## src/rtl/conway_pkg.sv

```systemverilog
// conway_pkg: shared key codes, decoder states and pending-command encoding.
// ESC/CSI states exist only when CMD_ESC_FILTER_EN is defined.
package conway_pkg;
  localparam logic [7:0] KEY_INIT = 8'h30;
  localparam logic [7:0] KEY_STEP = 8'h31;
  localparam logic [7:0] KEY_RUN  = 8'h20;
  localparam logic [7:0] KEY_ESC  = 8'h1B;
  localparam logic [7:0] KEY_CSI  = 8'h5B;
  typedef enum logic [1:0] {
    BOOT,
    IDLE
`ifdef CMD_ESC_FILTER_EN
    ,
    ESC,
    CSI
`endif
  } dec_state_t;
  typedef enum logic [1:0] {NONE, INIT, STEP} pend_t;
endpackage

```

## src/rtl/conway_tick_timer.sv

```systemverilog
// conway_tick_timer: auto-step interval counter; expires after INTERVAL enabled cycles.
// Clear dominates expiry so a stop/toggle in the expiry cycle suppresses the pulse.
module conway_tick_timer #(
  parameter int INTERVAL = 16,
  parameter int TIMER_W  = 32
) (
  input  logic clk,
  input  logic rst_n,
  input  logic i_en,
  input  logic i_clr,
  output logic o_expire
);
  logic [TIMER_W-1:0] r_cnt;
  assign o_expire = i_en && !i_clr && (r_cnt == TIMER_W'(INTERVAL - 1));
  always_ff @(posedge clk or negedge rst_n) begin
    if (!rst_n) r_cnt <= '0;
    else if (i_clr || o_expire) r_cnt <= '0;
    else if (i_en) r_cnt <= r_cnt + TIMER_W'(1);
  end
endmodule

```

## src/rtl/conway_cmd_decoder.sv

```systemverilog
// conway_cmd_decoder: turns received key bytes into init/step pulses, owns free-run and auto-step.
// Define CMD_ESC_FILTER_EN to swallow terminal escape sequences (ESC '[' ... final byte).
module conway_cmd_decoder
  import conway_pkg::*;
#(
  parameter int CLOCK_RATE = 48000000,
  parameter int TICK_RATE  = 5,
  parameter int TIMER_W    = 32
) (
  input  logic       clk,
  input  logic       rst_n,
  input  logic [7:0] rx_data,
  input  logic       rx_valid,
  output logic       rx_ready,
  input  logic       busy,
  output logic       cmd_init,
  output logic       cmd_step,
  output logic       step_auto,
  output logic       running
);
  localparam int INTERVAL = CLOCK_RATE / TICK_RATE;
  dec_state_t r_state, w_state_nx;
  pend_t      r_pend, w_pend_nx;
  logic       r_running, w_running_nx;
  logic       w_acc, w_clr, w_en, w_expire;
  assign rx_ready  = (r_pend == NONE);
  assign w_acc     = rx_valid && rx_ready;
  assign w_en      = r_running && !busy && (r_pend == NONE);
  assign cmd_init  = (r_pend == INIT) && !busy;
  assign cmd_step  = ((r_pend == STEP) && !busy) || w_expire;
  assign step_auto = w_expire;
  assign running   = r_running;
  conway_tick_timer #(.INTERVAL(INTERVAL), .TIMER_W(TIMER_W)) u_timer (
    .clk      (clk),
    .rst_n    (rst_n),
    .i_en     (w_en),
    .i_clr    (w_clr),
    .o_expire (w_expire)
  );
  always_comb begin
    w_state_nx   = r_state;
    w_pend_nx    = busy ? r_pend : NONE;
    w_running_nx = r_running;
    w_clr        = 1'b0;
    if (w_acc) begin
      case (r_state)
        BOOT: begin
          w_pend_nx  = INIT;
          w_state_nx = IDLE;
        end
        IDLE: begin
          if (rx_data == KEY_INIT) w_pend_nx = INIT;
          else if (rx_data == KEY_STEP) begin
            if (r_running) begin
              w_running_nx = 1'b0;
              w_clr        = 1'b1;
            end else w_pend_nx = STEP;
          end else if (rx_data == KEY_RUN) begin
            w_running_nx = !r_running;
            w_clr        = 1'b1;
          end
`ifdef CMD_ESC_FILTER_EN
          else if (rx_data == KEY_ESC) w_state_nx = ESC;
`endif
        end
`ifdef CMD_ESC_FILTER_EN
        ESC: w_state_nx = (rx_data == KEY_CSI) ? CSI : IDLE;
        CSI: w_state_nx = (rx_data >= 8'h40 && rx_data <= 8'h7E) ? IDLE : CSI;
`endif
        default: w_state_nx = BOOT;
      endcase
    end
  end
  always_ff @(posedge clk or negedge rst_n) begin
    if (!rst_n) begin
      r_state   <= BOOT;
      r_pend    <= NONE;
      r_running <= 1'b0;
    end else begin
      r_state   <= w_state_nx;
      r_pend    <= w_pend_nx;
      r_running <= w_running_nx;
    end
  end
endmodule

```

## config.mk

```make
export PLATFORM = ihp-sg13g2
export DESIGN_NAME = conway_cmd_decoder
export DESIGN_NICKNAME = d
export VERILOG_FILES = /design/src/rtl/conway_pkg.sv /design/src/rtl/conway_tick_timer.sv /design/src/rtl/conway_cmd_decoder.sv
export SDC_FILE = /design/constraint.sdc
export NUM_CORES = 1
export LEC_CHECK = 0
export CELL_PAD_IN_SITES_DETAIL_PLACEMENT = 0
export CELL_PAD_IN_SITES_GLOBAL_PLACEMENT = 1
export CORE_MARGIN = 20
export CORE_UTILIZATION = 46
export DETAILED_ROUTE_END_ITERATION = 6
export DONT_BUFFER_PORTS = 1
export GPL_TIMING_DRIVEN = 1
export PLACE_DENSITY_LB_ADDON = 0.1
export SLEW_MARGIN = 20
export SYNTH_ARGS = -nofsm -noshare
export SYNTH_HDL_FRONTEND = slang
export SYNTH_SLANG_ARGS = --single-unit
```

## constraint.sdc

```tcl
create_clock -name clk -period 1.4 [get_ports clk]
set_clock_uncertainty 0.15 [all_clocks]
set_input_delay 0.28 -clock clk [delete_from_list [all_inputs] [get_ports clk]]
set_output_delay 0.28 -clock clk [all_outputs]
set_load 0.05 [all_outputs]
```

== Word-level counts from Yosys, hierarchy flattened ==
Index checks and enable logic that the tools add are counted.

* Memories: 0
* Bits in latches: 0
* Output and inout bits: 5
* Bits in writable memories: 0
* Flip-flop bits (word level): 37
* Bits in read-only memories: 0
* Input bits: 12

* $add $sub $neg: 1
* Div/mod/pow operators: 0
* Reductions and logical operators: 18
* Order comparisons: 0
* Bitwise logic cells: 2
* Equal/unequal tests: 7
* Multiplexer cells: 17
* Shifts and indexed selects: 0
* Multipliers: 0

{| class="wikitable"
|+ Operator list
! cell !! number
|-
| two-way mux 32 bit || 2
|-
| adder 32 x 1 -> 32 bit (second input constant) || 1
|-
| == test 32 x 24 -> 1 bit (second input constant) || 1
|-
| == test 8 x 6 -> 1 bit (second input constant) || 3
|-
| two-way mux 2 bit || 5
|-
| two-way mux 1 bit || 8
|-
| one-hot mux 2 bit (2 select lines) || 2
|-
| logical AND 1 bit || 7
|-
| == test 2 x 1 -> 1 bit (second input constant) || 2
|-
| zero test 2 bit || 2
|-
| AND reduction 4 bit || 1
|-
| nonzero test 2 bit || 2
|-
| zero test 1 bit || 3
|-
| == test 2 bit (second input constant) || 1
|-
| logical OR 1 bit || 2
|-
| NOT 1 bit || 2
|-
| AND reduction 2 bit || 1
|}

== Depth between registers and ports, before layout ==
Gate-level depths: netlist of run 1.

* Depth in word-level cells: 11
* Mapped depth: 8

== Hierarchy ==
A second synthesis of run 1 with hierarchy kept.

* Cells, all modules: 245
* Area total of the unflattened synthesis: 3982.6 um2

{| class="wikitable"
|+ Modules (own cells, without submodules)
! module !! area an instance (um2) !! cells each !! instances
|-
| conway_tick_timer || 3503.6 || 210 || 1
|-
| conway_cmd_decoder || 479.0 || 35 || 1
|}

== Worst setup path after synthesis of run 1 ==
Ideal clock, no wire load.

* Path kind: register -> output
* Start: reg r_running (netlist: running)
* End: out cmd_step
* Cell stages (with the launch flop): 6
* Slack: -0.701 ns
* Data arrival time: 1.671 ns
* Data required time: 0.970 ns
* Path through: dfrbpq_1 nor2b_1 nand4_1 buf_4 nor4_2 a21o_1

* Longest elaborated chain between the ends: 9
* Elaborated cells on any way between the ends: 11
* Classes of those cells: mux (5); reduce/logical (6)

{| class="wikitable"
|+ RTL lines
! what !! line !! source
|-
| start: declaration || conway_cmd_decoder.sv:24 || <nowiki>logic r_running, w_running_nx;</nowiki>
|-
| start signal: assignment || conway_cmd_decoder.sv:82 || <nowiki>r_running <= w_running_nx;</nowiki>
|-
| two-way mux 1 bit || conway_cmd_decoder.sv:54 || <nowiki>if (r_running) begin</nowiki>
|-
| two-way mux 1 bit || conway_cmd_decoder.sv:53 || <nowiki>else if (rx_data == KEY_STEP) begin</nowiki>
|-
| two-way mux 1 bit || conway_cmd_decoder.sv:52 || <nowiki>if (rx_data == KEY_INIT) w_pend_nx = INIT;</nowiki>
|-
| two-way mux 1 bit || conway_cmd_decoder.sv:46 || <nowiki>case (r_state)</nowiki>
|-
| two-way mux 1 bit || conway_cmd_decoder.sv:45 || <nowiki>if (w_acc) begin</nowiki>
|-
| zero test 1 bit || conway_tick_timer.sv:14 || <nowiki>assign o_expire = i_en && !i_clr && (r_cnt == TIMER_W'(INTERVAL - 1));</nowiki>
|-
| logical AND 1 bit * (2 in a row) || conway_tick_timer.sv:14 ||
|-
| net step_auto || conway_cmd_decoder.sv:18 || <nowiki>output logic step_auto,</nowiki>
|-
| logical OR 1 bit * || conway_cmd_decoder.sv:30 || <nowiki>assign cmd_step = ((r_pend == STEP) && !busy) || w_expire;</nowiki>
|-
| end: declaration || conway_cmd_decoder.sv:17 || <nowiki>output logic cmd_step,</nowiki>
|}

Mark *: on every way through the listed nets, which the timed path passes. The rest lies on a longest branch.

== Final worst setup path of run 1 ==
* Start: reg u_timer.r_cnt[23]
* End: out step_auto

* Longest elaborated chain between the ends: 2

{| class="wikitable"
|+ RTL lines
! what !! line !! source
|-
| start: declaration || conway_tick_timer.sv:13 || <nowiki>logic [TIMER_W-1:0] r_cnt;</nowiki>
|-
| start signal: assignment || conway_tick_timer.sv:18 || <nowiki>else if (i_en) r_cnt <= r_cnt + TIMER_W'(1);</nowiki>
|-
| == test 32 x 24 -> 1 bit || conway_tick_timer.sv:14 ||
|-
| logical AND 1 bit || conway_tick_timer.sv:14 ||
|-
| end: declaration || conway_cmd_decoder.sv:18 ||
|}

No other way between the ends.

==> qor.txt, run 1 <==
RSZ-0062 raised after global routing - yes
Cell-internal power - 1.937 mW
Share of Yosys cell area claimed by the top area cell type - 45.59%
Post-CTS clock slew at the launch and capture registers of the worst setup and hold paths - 0.04 ns
Pins over their fanout limit - 2
Horizontal extent of the die - 131.7 um
Capture endpoint of the worst hold path - r_state[0]
Floorplan die height - 131.7 um
Later-pin clock latency in the skew report - 0.23 ns
Post-detailed-placement half-perimeter wirelength - 5260 um
Combinational fraction of design power - 12.6%
Net count reported at finish - 328
Hold crit path type - input pin to register
Power density normalized to cell area - 485.5 nW/um2
Reg2reg start - running
Number of buffers inserted by port buffering - 0
Sequential area share after synthesis - 45.59%
Core outline area - 7929 um2
Net switching power - 0.4456 mW
Synthesized area - 3868 um2
Cell chosen for the clock root - buf_4
Area contributors post-synth - dfrbpq_1 (46%), nor2_1 (7.3%), xnor2_1 (7.1%), nor4_2 (3.9%), nand4_1 (3.1%)
Count of endpoints failing hold in the final timing report - 0
Distinct cell type count of the synthesized netlist - 29
Clk sinks - 36
Maximum fanout along the worst path - 2
Fin crit share - 119.7%
Fraction of power spent switching nets - 18.70%
Total I/O pin count - 17
R2R setup slack - -0.06 ns
Max clock buf depth - 2
First-pass DRT Iterations - 4
Total track usage - 6.022%
Max-slew headroom - 80.30%
RR Endpoint - u_timer.r_cnt[28]
Fraction of layout instances using a drive strength above 1 - 20.87%
First-iteration detailed-routing DRC count - 107
Total routed wirelength - 7636 um
Leak Pwr - 216.8 nW
Routed vias/inst - 5.984
Layout Cells excl Fill - 321
Area growth from synthesis to layout - 26.88%
Number of synthesized register bits - 36
Count leader, synth - nor2_1
Gate count after technology mapping - 231
Cell taking the most area after synthesis - dfrbpq_1
Clock tree from TritonCTS - built
Violations in the final reports - max-fanout violations, negative setup slack
Die outline area - 17340 um2
Routed len/inst - 23.79 um
Post-route worst setup slack - -0.2754 ns
Pin slew with the least headroom to its limit - 0.4940 ns
Clk pwr share - 22.4%
Number of inserted diodes - 0
Count of H-tree levels built during CTS - 3
Worst setup EP type - primary output
Number of design rule violations left after detail routing - 0
Via total after detailed routing - 1921
Peak VDD IR - 4.396 mV
Max frequency - 596.9 MHz
Total clock buffers created by CTS - 9
Arrival time of data at the critical path endpoint - 1.25 ns
GPL Wtd Cong - 0.5413
Total overflow reported by the global router - 0
Initial antenna violation count - 0
Final Setup Violations - 31
Core Rows - 23
Shortest clock period the worst path allows after layout - 1.675 ns
Setup TNS - -1.264 ns
Data required time at the worst endpoint - 0.97 ns
Largest net degree at the start of global routing - 36
Net count after synthesis - 243
Tap cell count - 0
Type of the worst setup path - register to primary output
Worst hold path cell count - 2
First-pass GRT wire length - 11820 um
Result of the run - complete, but fails checks
Max-slew violation count - 0
Count of maximum capacitance violations - 0
Most common library cells after synthesis - nor2_1 (39), dfrbpq_1 (36), xnor2_1 (19), nand2_1 (13), inv_1 (12)
Count of nets left with antenna violations after detail routing - 0
Sequential fraction of design power - 65.0%
Startpoint of the most critical hold path - rx_valid
Post-Place Cell Area - 4298 um2
Post-Place Setup Slack - -0.09850 ns
Ys flop type - dfrbpq_1
Vias in the first global route - 1956
Total power after layout - 2.383 mW
Sort of element at the start of the critical path - register
Cells on worst reg2reg path - 8
Per-instance average area after synthesis - 16.75 um2
Yosys warning count - 1
Final instance area - 4908 um2
Starting density of the core - 48.79%
Number of cells in the design after placement - 288
[worst max-delay path by stage]
| stage | startpoint | endpoint | slack, ns |
|---|---|---|---|
| after CTS | u_timer.r_cnt[20] | step_auto | -0.31 |
| after global placement | u_timer.r_cnt[23] | step_auto | -0.05 |
| after detailed placement | u_timer.r_cnt[23] | step_auto | -0.1 |
| final | u_timer.r_cnt[23] | step_auto | -0.28 |
| after global routing | u_timer.r_cnt[23] | step_auto | -0.40 |
| after floorplan | r_pend[0] | cmd_step | -0.47 |
[kinds of logic after synthesis]
logic type                after synthesis  share of synthesized area (%)
AOI/OAI and AO/OA                      19                          5.675
buffers and inverters                  24                          5.582
and+or+nand+nor                       121                          31.05
xor gates and xnor gates               26                          9.756
muxes                                   5                          2.345
DFF                                    36                          45.59
[per-stage QoR]
stage	util (%)	hold slack (ns)
4_1_cts	58.40	0.002127
6_report	61.90	0.02616
5_1_grt	61.90	0.008248
2_1_floorplan	-	0.1228
3_5_place_dp	54.21	0.1473
3_3_place_gp	54.21	0.1441
[registers in the layout, summed over array words and instances, names as in the netlist]
name,flops
r_pend,2
r_state,1
running,1
u_timer.r_cnt,32
[layout make-up]
type                       instances  area [um2]
fill                             409        3021
multi-input combinational        171        2003
sequential                        36        1769
timing repair buffer              85       885.4
clock buffer                      12       152.4
inverter                          13       76.20
clock inverter                     4       21.77
[power by group through the flow]
stage	Combinational, mW	Clock, mW	Sequential [mW]
6_report	0.301	0.533	1.55
5_1_grt	0.327	0.583	1.55
4_1_cts	0.239	0.547	1.55
3_5_place_dp	0.225	0	1.56
3_3_place_gp	0.213	0	1.56
2_1_floorplan	0.131	0	1.58
[routing by layer]
layer | share of wire, % | vias up | global-route usage, % | wire (um)
Metal4 | 2.7 | 0 | 0.08099 | 208
Metal1 | - | 1013 | - | -
Metal3 | 42 | 35 | 9.298 | 3189
Metal5 | 0 | - | 0 | 0
Metal2 | 56 | 873 | 15.50 | 4238
[placed cells by master, fill, tap and decap left out, drive strengths merged, types with 8 or more instances in the layout]
master / count
and4: 8
buf: 89
dfrbpq: 36
dlygate4sd3: 8
inv: 17
nand2: 13
nand3: 9
nand4: 11
nor2: 39
nor4: 12
xnor2: 19
[worst max-delay path, stage by stage (launching register included)]
cell      delay (ns)
dfrbpq_1        0.19
nor2b_2         0.10
nand4_1         0.16
or4_1           0.22
nor4_2          0.13
buf_2           0.12
buf_8           0.09
[repair_timing]
| action | 4_1_cts | 5_1_grt |
|---|---|---|
| pin swaps | 7 | 29 |
| resized for setup | 8 | 40 |
| setup endpoints to repair | 19 | 34 |
| endpoints found under the hold margin | 3 | 17 |
| hold buffers | 5 | 3 |
| setup buffers | 50 | 9 |
Power figures use the tool's default switching activity.
==> run 2: changes to the inputs <==
--- a/config.mk
+++ b/config.mk
@@ -17,3 +17,4 @@
 export SYNTH_ARGS = -nofsm -noshare
 export SYNTH_HDL_FRONTEND = slang
 export SYNTH_SLANG_ARGS = --single-unit
+export TNS_END_PERCENT = 5
==> qor.txt, run 2 (same netlist as run 1, synthesis figures left out) <==
Pin slew with the least headroom to its limit - 0.4815 ns (-0.01250 ns)
First-iteration detailed-routing DRC count - 83 (-22%)
Post-detailed-placement half-perimeter wirelength - 5260 um (unchanged)
Fraction of power spent switching nets - 18.28% (-0.42 points)
Clock tree from TritonCTS - built
Hold crit path type - input pin to register
Busiest layer in global routing - Metal2
Max frequency - 597.1 MHz (about the same)
Largest net degree at the start of global routing - 36 (unchanged)
Net switching power - 0.4261 mW (-4.4%)
First-pass GRT wire length - 11820 um (about the same)
Routed len/inst - 23.24 um (-2.3%)
Largest registers - u_timer.r_cnt x32, r_pend x2
Maximum fanout along the worst path - 2 (unchanged)
Number of buffers inserted by port buffering - 0 (unchanged)
Commonest non-fill, non-tap cells in the layout - buf_1 (62), nor2_1 (38), dfrbpq_1 (35)
Count of maximum capacitance violations - 0 (unchanged)
Horizontal extent of the die - 131.7 um (unchanged)
Cell chosen for the clock root - buf_4
Peak VDD IR - 4.181 mV (-4.9%)
Pins over their fanout limit - 2 (unchanged)
Total I/O pin count - 17 (unchanged)
Routed vias/inst - 5.953 (-0.53%)
Number of design rule violations left after detail routing - 0 (unchanged)
Cell-internal power - 1.905 mW (-1.6%)
Area growth from synthesis to layout - 21.72%
Count of nets left with antenna violations after detail routing - 0 (unchanged)
Worst setup EP type - primary output
Leak Pwr - 225.2 nW (+3.9%)
Core outline area - 7929 um2 (unchanged)
Number of logic stages on the critical path including buffering - 6 (unchanged)
Worst stage delay on the critical path - 0.22 ns (about the same)
Fin crit share - 119.6% (about the same)
Later-pin clock latency in the skew report - 0.23 ns (about the same)
GPL Wtd Cong - 0.5413 (unchanged)
Largest register FFs - 32 (unchanged)
Via total after detailed routing - 1893 (-1.5%)
Reg2reg start - u_timer.r_cnt[23]
R2R setup slack - -0.27 ns (-0.21 ns)
Floorplan die height - 131.7 um (unchanged)
Arrival time of data at the critical path endpoint - 1.24 ns (about the same)
Starting density of the core - 48.79% (unchanged)
CP cell instances - nor2b_2 > nand4_1 > or4_1 > nor4_2 > buf_2 > buf_8
Type of the worst setup path - register to primary output
Max-slew violation count - 0 (unchanged)
RR Endpoint - u_timer.r_cnt[30]
Largest reg by FF count - u_timer.r_cnt
Initial antenna violation count - 0 (unchanged)
Metal3 Usage GRT - 9.318% (+0.020 points)
Global-route Metal2 utilization - 15.33% (-0.16 points)
Total clock buffers created by CTS - 9 (unchanged)
Metal4 track demand over resource in global routing - 0.1080% (+0.027 points)
Shortest clock period the worst path allows after layout - 1.675 ns (-0.0005760 ns)
Clk sinks - 36 (unchanged)
Total track usage - 5.999% (-0.023 points)
Commonest non-fill, non-tap cell in the layout - buf_1
Combinational fraction of design power - 10.9% (-1.7 points)
Data required time at the worst endpoint - 0.97 ns (about the same)
Max clock buf depth - 2 (unchanged)
Core Rows - 23 (unchanged)
Cells on worst reg2reg path - 12 (+4)
Count of H-tree levels built during CTS - 3 (unchanged)
Count of endpoints failing hold in the final timing report - 0 (unchanged)
Die outline area - 17340 um2 (unchanged)
Crit path from - u_timer.r_cnt[23]
Total routed wirelength - 7390 um (-3.2%)
Max-slew headroom - 80.80% (+0.50 points)
Top delay family on crit path - simple AND/OR/NAND/NOR gates
Final-layout fill cell count - 423 (+3.4%)
Power density normalized to cell area - 495.2 nW/um2 (+2.0%)
Net count reported at finish - 325 (-0.91%)
Fraction of layout instances using a drive strength above 1 - 12.58% (-8.3 points)
Critical path destination - step_auto
Post-CTS clock slew at the launch and capture registers of the worst setup and hold paths - 0.04 ns (about the same)
Clk pwr share - 22.7% (+0.3 points)
Worst Hold Margin - 0.02918 ns (+0.003018 ns)
Sequential fraction of design power - 66.4% (+1.4 points)
Final Setup Violations - 31 (unchanged)
Sort of element at the start of the critical path - register
Highest-delay cell along the critical path - or4_1
Number of inserted diodes - 0 (unchanged)
Post-Place Setup Slack - -0.09850 ns (unchanged)
Vias in the first global route - 1976 (+1.0%)
RSZ-0062 raised after global routing - yes
Total overflow reported by the global router - 0 (unchanged)
Result of the run - complete, but fails checks
Tap cell count - 0 (unchanged)
Violations in the final reports - max-fanout violations, negative setup slack
Count of buffering cells on the critical path with inverters included - 2 (unchanged)
Post-route worst setup slack - -0.2748 ns (+0.0005760 ns)
First-pass DRT Iterations - 4 (unchanged)
run 2: cell types whose count changed in the layout (fill, tap and decap cells not counted), sizes merged:
cell	delta
buf	-3
run 2: worst min-delay path by stage:
| stage | startpoint | endpoint | slack, ns | cells past startpoint |
|---|---|---|---|---|
| finish | rx_valid | r_state[0] | 0.03 | 2 |
| global route | rx_valid | r_state[0] | 0.008 | 2 |
| CTS | rst_n | r_state[0] | 0.002 | 0 |
| detailed placement | r_state[0] | r_state[0] | 0.15 | 1 |
| global placement | r_state[0] | r_state[0] | 0.14 | 1 |
| floorplan | r_state[0] | r_state[0] | 0.12 | 1 |
run 2: metrics by stage:
stage	util [%]	cell area, um2	power, mW	setup TNS [ns]	instances
5_1_grt	59.38	4708	2.415	-11.38	318
4_1_cts	58.38	4629	2.333	-7.548	316
6_report	59.38	4708	2.332	-7.923	318
3_5_place_dp	54.21	4298	1.790	-1.526	288
2_1_floorplan	-	3876	1.709	-0.6823	231
3_3_place_gp	54.21	4298	1.774	-0.09288	288
run 2: power by group through the flow:
stage	Combinational [mW]	Clock, mW	Sequential [mW]
2_1_floorplan	0.131	0	1.58
3_3_place_gp	0.213	0	1.56
3_5_place_dp	0.225	0	1.56
4_1_cts	0.239	0.547	1.55
5_1_grt	0.281	0.583	1.55
6_report	0.255	0.529	1.55
run 2: layout make-up:
class	count	area (um2)	area share, %
Multi-Input combinational cell	171	1909	40.54
Sequential cell	36	1765	37.50
Timing Repair Buffer	82	783.8	16.65
Clock buffer	12	152.4	3.237
Inverter	13	76.20	1.618
Clock inverter	4	21.77	0.4624
run 2: routing by layer:
metal	share of wire [%]	routed length (um)
Metal2	56	4102
Metal3	42	3115
Metal4	2.2	165
Metal5	0.095	7
run 2: timing repair:
| item | 4_1_cts | 5_1_grt |
|---|---|---|
| gates resized for setup | 6 | 8 |
| setup buffers | 7 | 0 |
| pin swaps | 6 | 5 |
| hold endpoints to repair | 3 | 17 |
| hold buffers | 5 | 3 |
| endpoints found under the setup margin | 19 | 34 |
| gates cloned | 0 | 0 |
==> run 3: changes to the inputs <==
--- a/config.mk
+++ b/config.mk
@@ -5,12 +5,13 @@
 export SDC_FILE = /design/constraint.sdc
 export NUM_CORES = 1
 export LEC_CHECK = 0
+export ABC_AREA = 1
+export BUFFER_PORTS_ARGS = -buffer_cell sg13g2_buf_4
 export CELL_PAD_IN_SITES_DETAIL_PLACEMENT = 0
 export CELL_PAD_IN_SITES_GLOBAL_PLACEMENT = 1
 export CORE_MARGIN = 20
-export CORE_UTILIZATION = 46
+export CORE_UTILIZATION = 42
 export DETAILED_ROUTE_END_ITERATION = 6
-export DONT_BUFFER_PORTS = 1
 export GPL_TIMING_DRIVEN = 1
 export PLACE_DENSITY_LB_ADDON = 0.1
 export SLEW_MARGIN = 20
==> qor.txt, run 3 <==
Tap cell count - 0 (unchanged)
Power density normalized to cell area - 470.7 nW/um2 (-4.9%)
Later-pin clock latency in the skew report - 0.23 ns (about the same)
Commonest non-fill, non-tap cell in the layout - buf_1
Final Setup Violations - 32 (+3.2%)
Routed vias/inst - 5.244 (-12%)
Largest net degree at the start of global routing - 9 (-75%)
Die outline area - 17760 um2 (+2.4%)
Total clock buffers created by CTS - 9 (unchanged)
Largest register FFs - 32 (unchanged)
Uppermost layer routed - Metal4
Per-instance average area after synthesis - 14.16 um2 (-15%)
Share of the core filled with cells in the final layout - 63.12% (+3.7 points)
Worst stage delay on the critical path - 0.20 ns (-0.02 ns)
Data required time at the worst endpoint - 0.97 ns (about the same)
Cell chosen for the clock root - buf_4
GPL Wtd Cong - 0.4675 (-14%)
Worst Hold Margin - 0.1201 ns (+0.09088 ns)
Yosys warning count - 1 (unchanged)
Metal3 routed WL - 3521 um (+13%)
Core Rows - 23 (unchanged)
Shortest clock period the worst path allows after layout - 1.749 ns (+0.07409 ns)
Via total after detailed routing - 2129 (+12%)
Highest-delay cell along the critical path - dfrbpq_1
Net count after synthesis - 270 (+11%)
Horizontal extent of the die - 133.3 um (+1.2%)
Total routed wirelength - 7712 um (+4.4%)
Cell occurring most often along the worst timing path - nand4_1
Floorplan die height - 133.3 um (+1.2%)
Length of routed Metal4 wiring - 146 um (-12%)
Pin slew with the least headroom to its limit - 0.2425 ns (-0.2389 ns)
Number of cells in the design after placement - 385 (+34%)
Total overflow reported by the global router - 0 (unchanged)
Setup TNS - -5.780 ns (+2.143 ns)
Max frequency - 571.8 MHz (-4.2%)
Max-slew headroom - 90.33% (+9.5 points)
Violations in the final reports - negative setup slack
Post-route worst setup slack - -0.3489 ns (-0.07409 ns)
Largest reg by FF count - u_timer.r_cnt
Distinct cell type count of the synthesized netlist - 26 (-10%)
Result of the run - complete, but fails checks
First-pass GRT wire length - 12880 um (+9.0%)
Max clock buf depth - 2 (unchanged)
Maximum fanout along the worst path - 3 (+1)
First-iteration detailed-routing DRC count - 93 (+12%)
Gate count after technology mapping - 258 (+12%)
Core outline area - 8054 um2 (+1.6%)
Largest registers - u_timer.r_cnt x32, r_pend x2
Ys flop type - dfrbpq_1
Worst setup EP type - primary output
Starting density of the core - 45.35% (-3.4 points)
Total power after layout - 2.393 mW (+2.6%)
Routed len/inst - 19.00 um (-18%)
Number of design rule violations left after detail routing - 0 (unchanged)
Initial antenna violation count - 0 (unchanged)
Area growth from synthesis to layout - 39.20%
Area contributors post-synth - dfrbpq_1 (48%), nor2_1 (8.7%), nor3_1 (7.5%), inv_1 (6.0%), nand2_1 (4.8%)
Type of the worst setup path - register to primary output
Commonest non-fill, non-tap cells in the layout - buf_1 (107), inv_1 (39), nor2_1 (39)
Total track usage - 6.512% (+0.51 points)
Sequential area share after synthesis - 48.29% (+2.7 points)
Metal2 Routed Length - 4044 um (-1.4%)
Post-detailed-placement half-perimeter wirelength - 6058 um (+15%)
Max-slew violation count - 0 (unchanged)
Layout Cells excl Fill - 406 (+28%)
Fin crit share - 124.9% (+5.3 points)
Fraction of layout instances using a drive strength above 1 - 19.95% (+7.4 points)
Total I/O pin count - 17 (unchanged)
Clk sinks - 36 (unchanged)
Synthesized area - 3652 um2 (-5.6%)
Count of maximum capacitance violations - 0 (unchanged)
Arrival time of data at the critical path endpoint - 1.32 ns (+0.08 ns)
Sort of element at the start of the critical path - register
Count of endpoints failing hold in the final timing report - 0 (unchanged)
Number of synthesized register bits - 36 (unchanged)
Clock tree from TritonCTS - built
Hold crit path type - input pin to async pin
Count leader, synth - nor2_1
Count of nets left with antenna violations after detail routing - 0 (unchanged)
Number of inserted diodes - 0 (unchanged)
Post-CTS clock slew at the launch and capture registers of the worst setup and hold paths - 0.04 ns (about the same)
CP cell instances - nand4_1 > buf_1 > nor2_1 > nand4_1 > buf_2 > o21ai_1 > buf_4
Number of buffers inserted by port buffering - 16 (+16)
Cell taking the most area after synthesis - dfrbpq_1
RSZ-0062 raised after global routing - yes
Pins over their fanout limit - 0 (-2)
First-pass DRT Iterations - 4 (unchanged)
Share of Yosys cell area claimed by the top area cell type - 48.29% (+2.7 points)
Vias in the first global route - 2245 (+14%)
Net count reported at finish - 416 (+28%)
Most common library cells after synthesis - nor2_1 (44), inv_1 (40), dfrbpq_1 (36), nor3_1 (30), nand2_1 (24)
Peak VDD IR - 4.965 mV (+19%)
Leak Pwr - 207.6 nW (-7.8%)
Count of H-tree levels built during CTS - 3 (unchanged)
-- run 3: critical path: cells and delay by family (launching register included) --
family	cells	cell delay, ns
AND/OR/NAND/NOR	3	0.39
flip-flops	1	0.20
AO/OA/AOI/OAI	1	0.10
buffers and inverters	3	0.40
-- run 3: routing by layer --
| layer | GRT usage (%) | up-vias |
|---|---|---|
| Metal1 | - | 1181 |
| Metal5 | 0 | - |
| Metal3 | 10.63 | 29 |
| Metal4 | 0 | 0 |
| Metal2 | 16.08 | 919 |
-- run 3: repair_timing --
item	CTS	global route
resized for setup	14	18
hold buffers	0	0
pin swaps	6	6
setup buffers	6	2
setup endpoints to repair	32	34
-- run 3: cell type report --
| type | count | area (um2) |
|---|---|---|
| Clock buffer | 9 | 130.6 |
| Inverter | 42 | 241.3 |
| Sequential cell | 36 | 1774 |
| Fill cell | 461 | 2970 |
| Timing Repair Buffer | 139 | 1227 |
| Clock inverter | 4 | 21.77 |
| Multi-Input combinational cell | 176 | 1689 |
-- run 3: path summary, 6_finish.rpt --
check	cells after the start	from	slack, ns	end
setup reg to reg	12	u_timer.r_cnt[5]	-0.33	u_timer.r_cnt[22]
hold / removal	1	rst_n	0.12	u_timer.r_cnt[18]
setup / recovery	7	u_timer.r_cnt[11]	-0.35	cmd_step
max in group asynchronous	2	rst_n	0.68	u_timer.r_cnt[28]
min in group clk	4	busy	0.15	r_pend[1]
hold reg to reg	2	r_state[0]	0.18	r_state[0]
-- run 3: power by group --
group          switching [mW]  internal, mW
Clock                   0.245         0.244
Combinational           0.165         0.164
Sequential             0.0410          1.53
Total                   0.450          1.94
-- run 3: stage by stage --
step	area, um2	worst slack [ns]
floorplan	3661	-0.3363
global placement	4754	-0.2391
detailed placement	4754	-0.3113
CTS	5008	-0.3522
global route	5084	-0.4777
finish	5084	-0.3489
-- run 3: logic make-up after synthesis --
group           count (synthesis)  share of synthesized area (%)
simple gates                  155                          38.20
flops                          36                          48.29
xor+xnor                        3                          1.192
compound gates                 18                          4.819
buf+inv                        46                          7.501
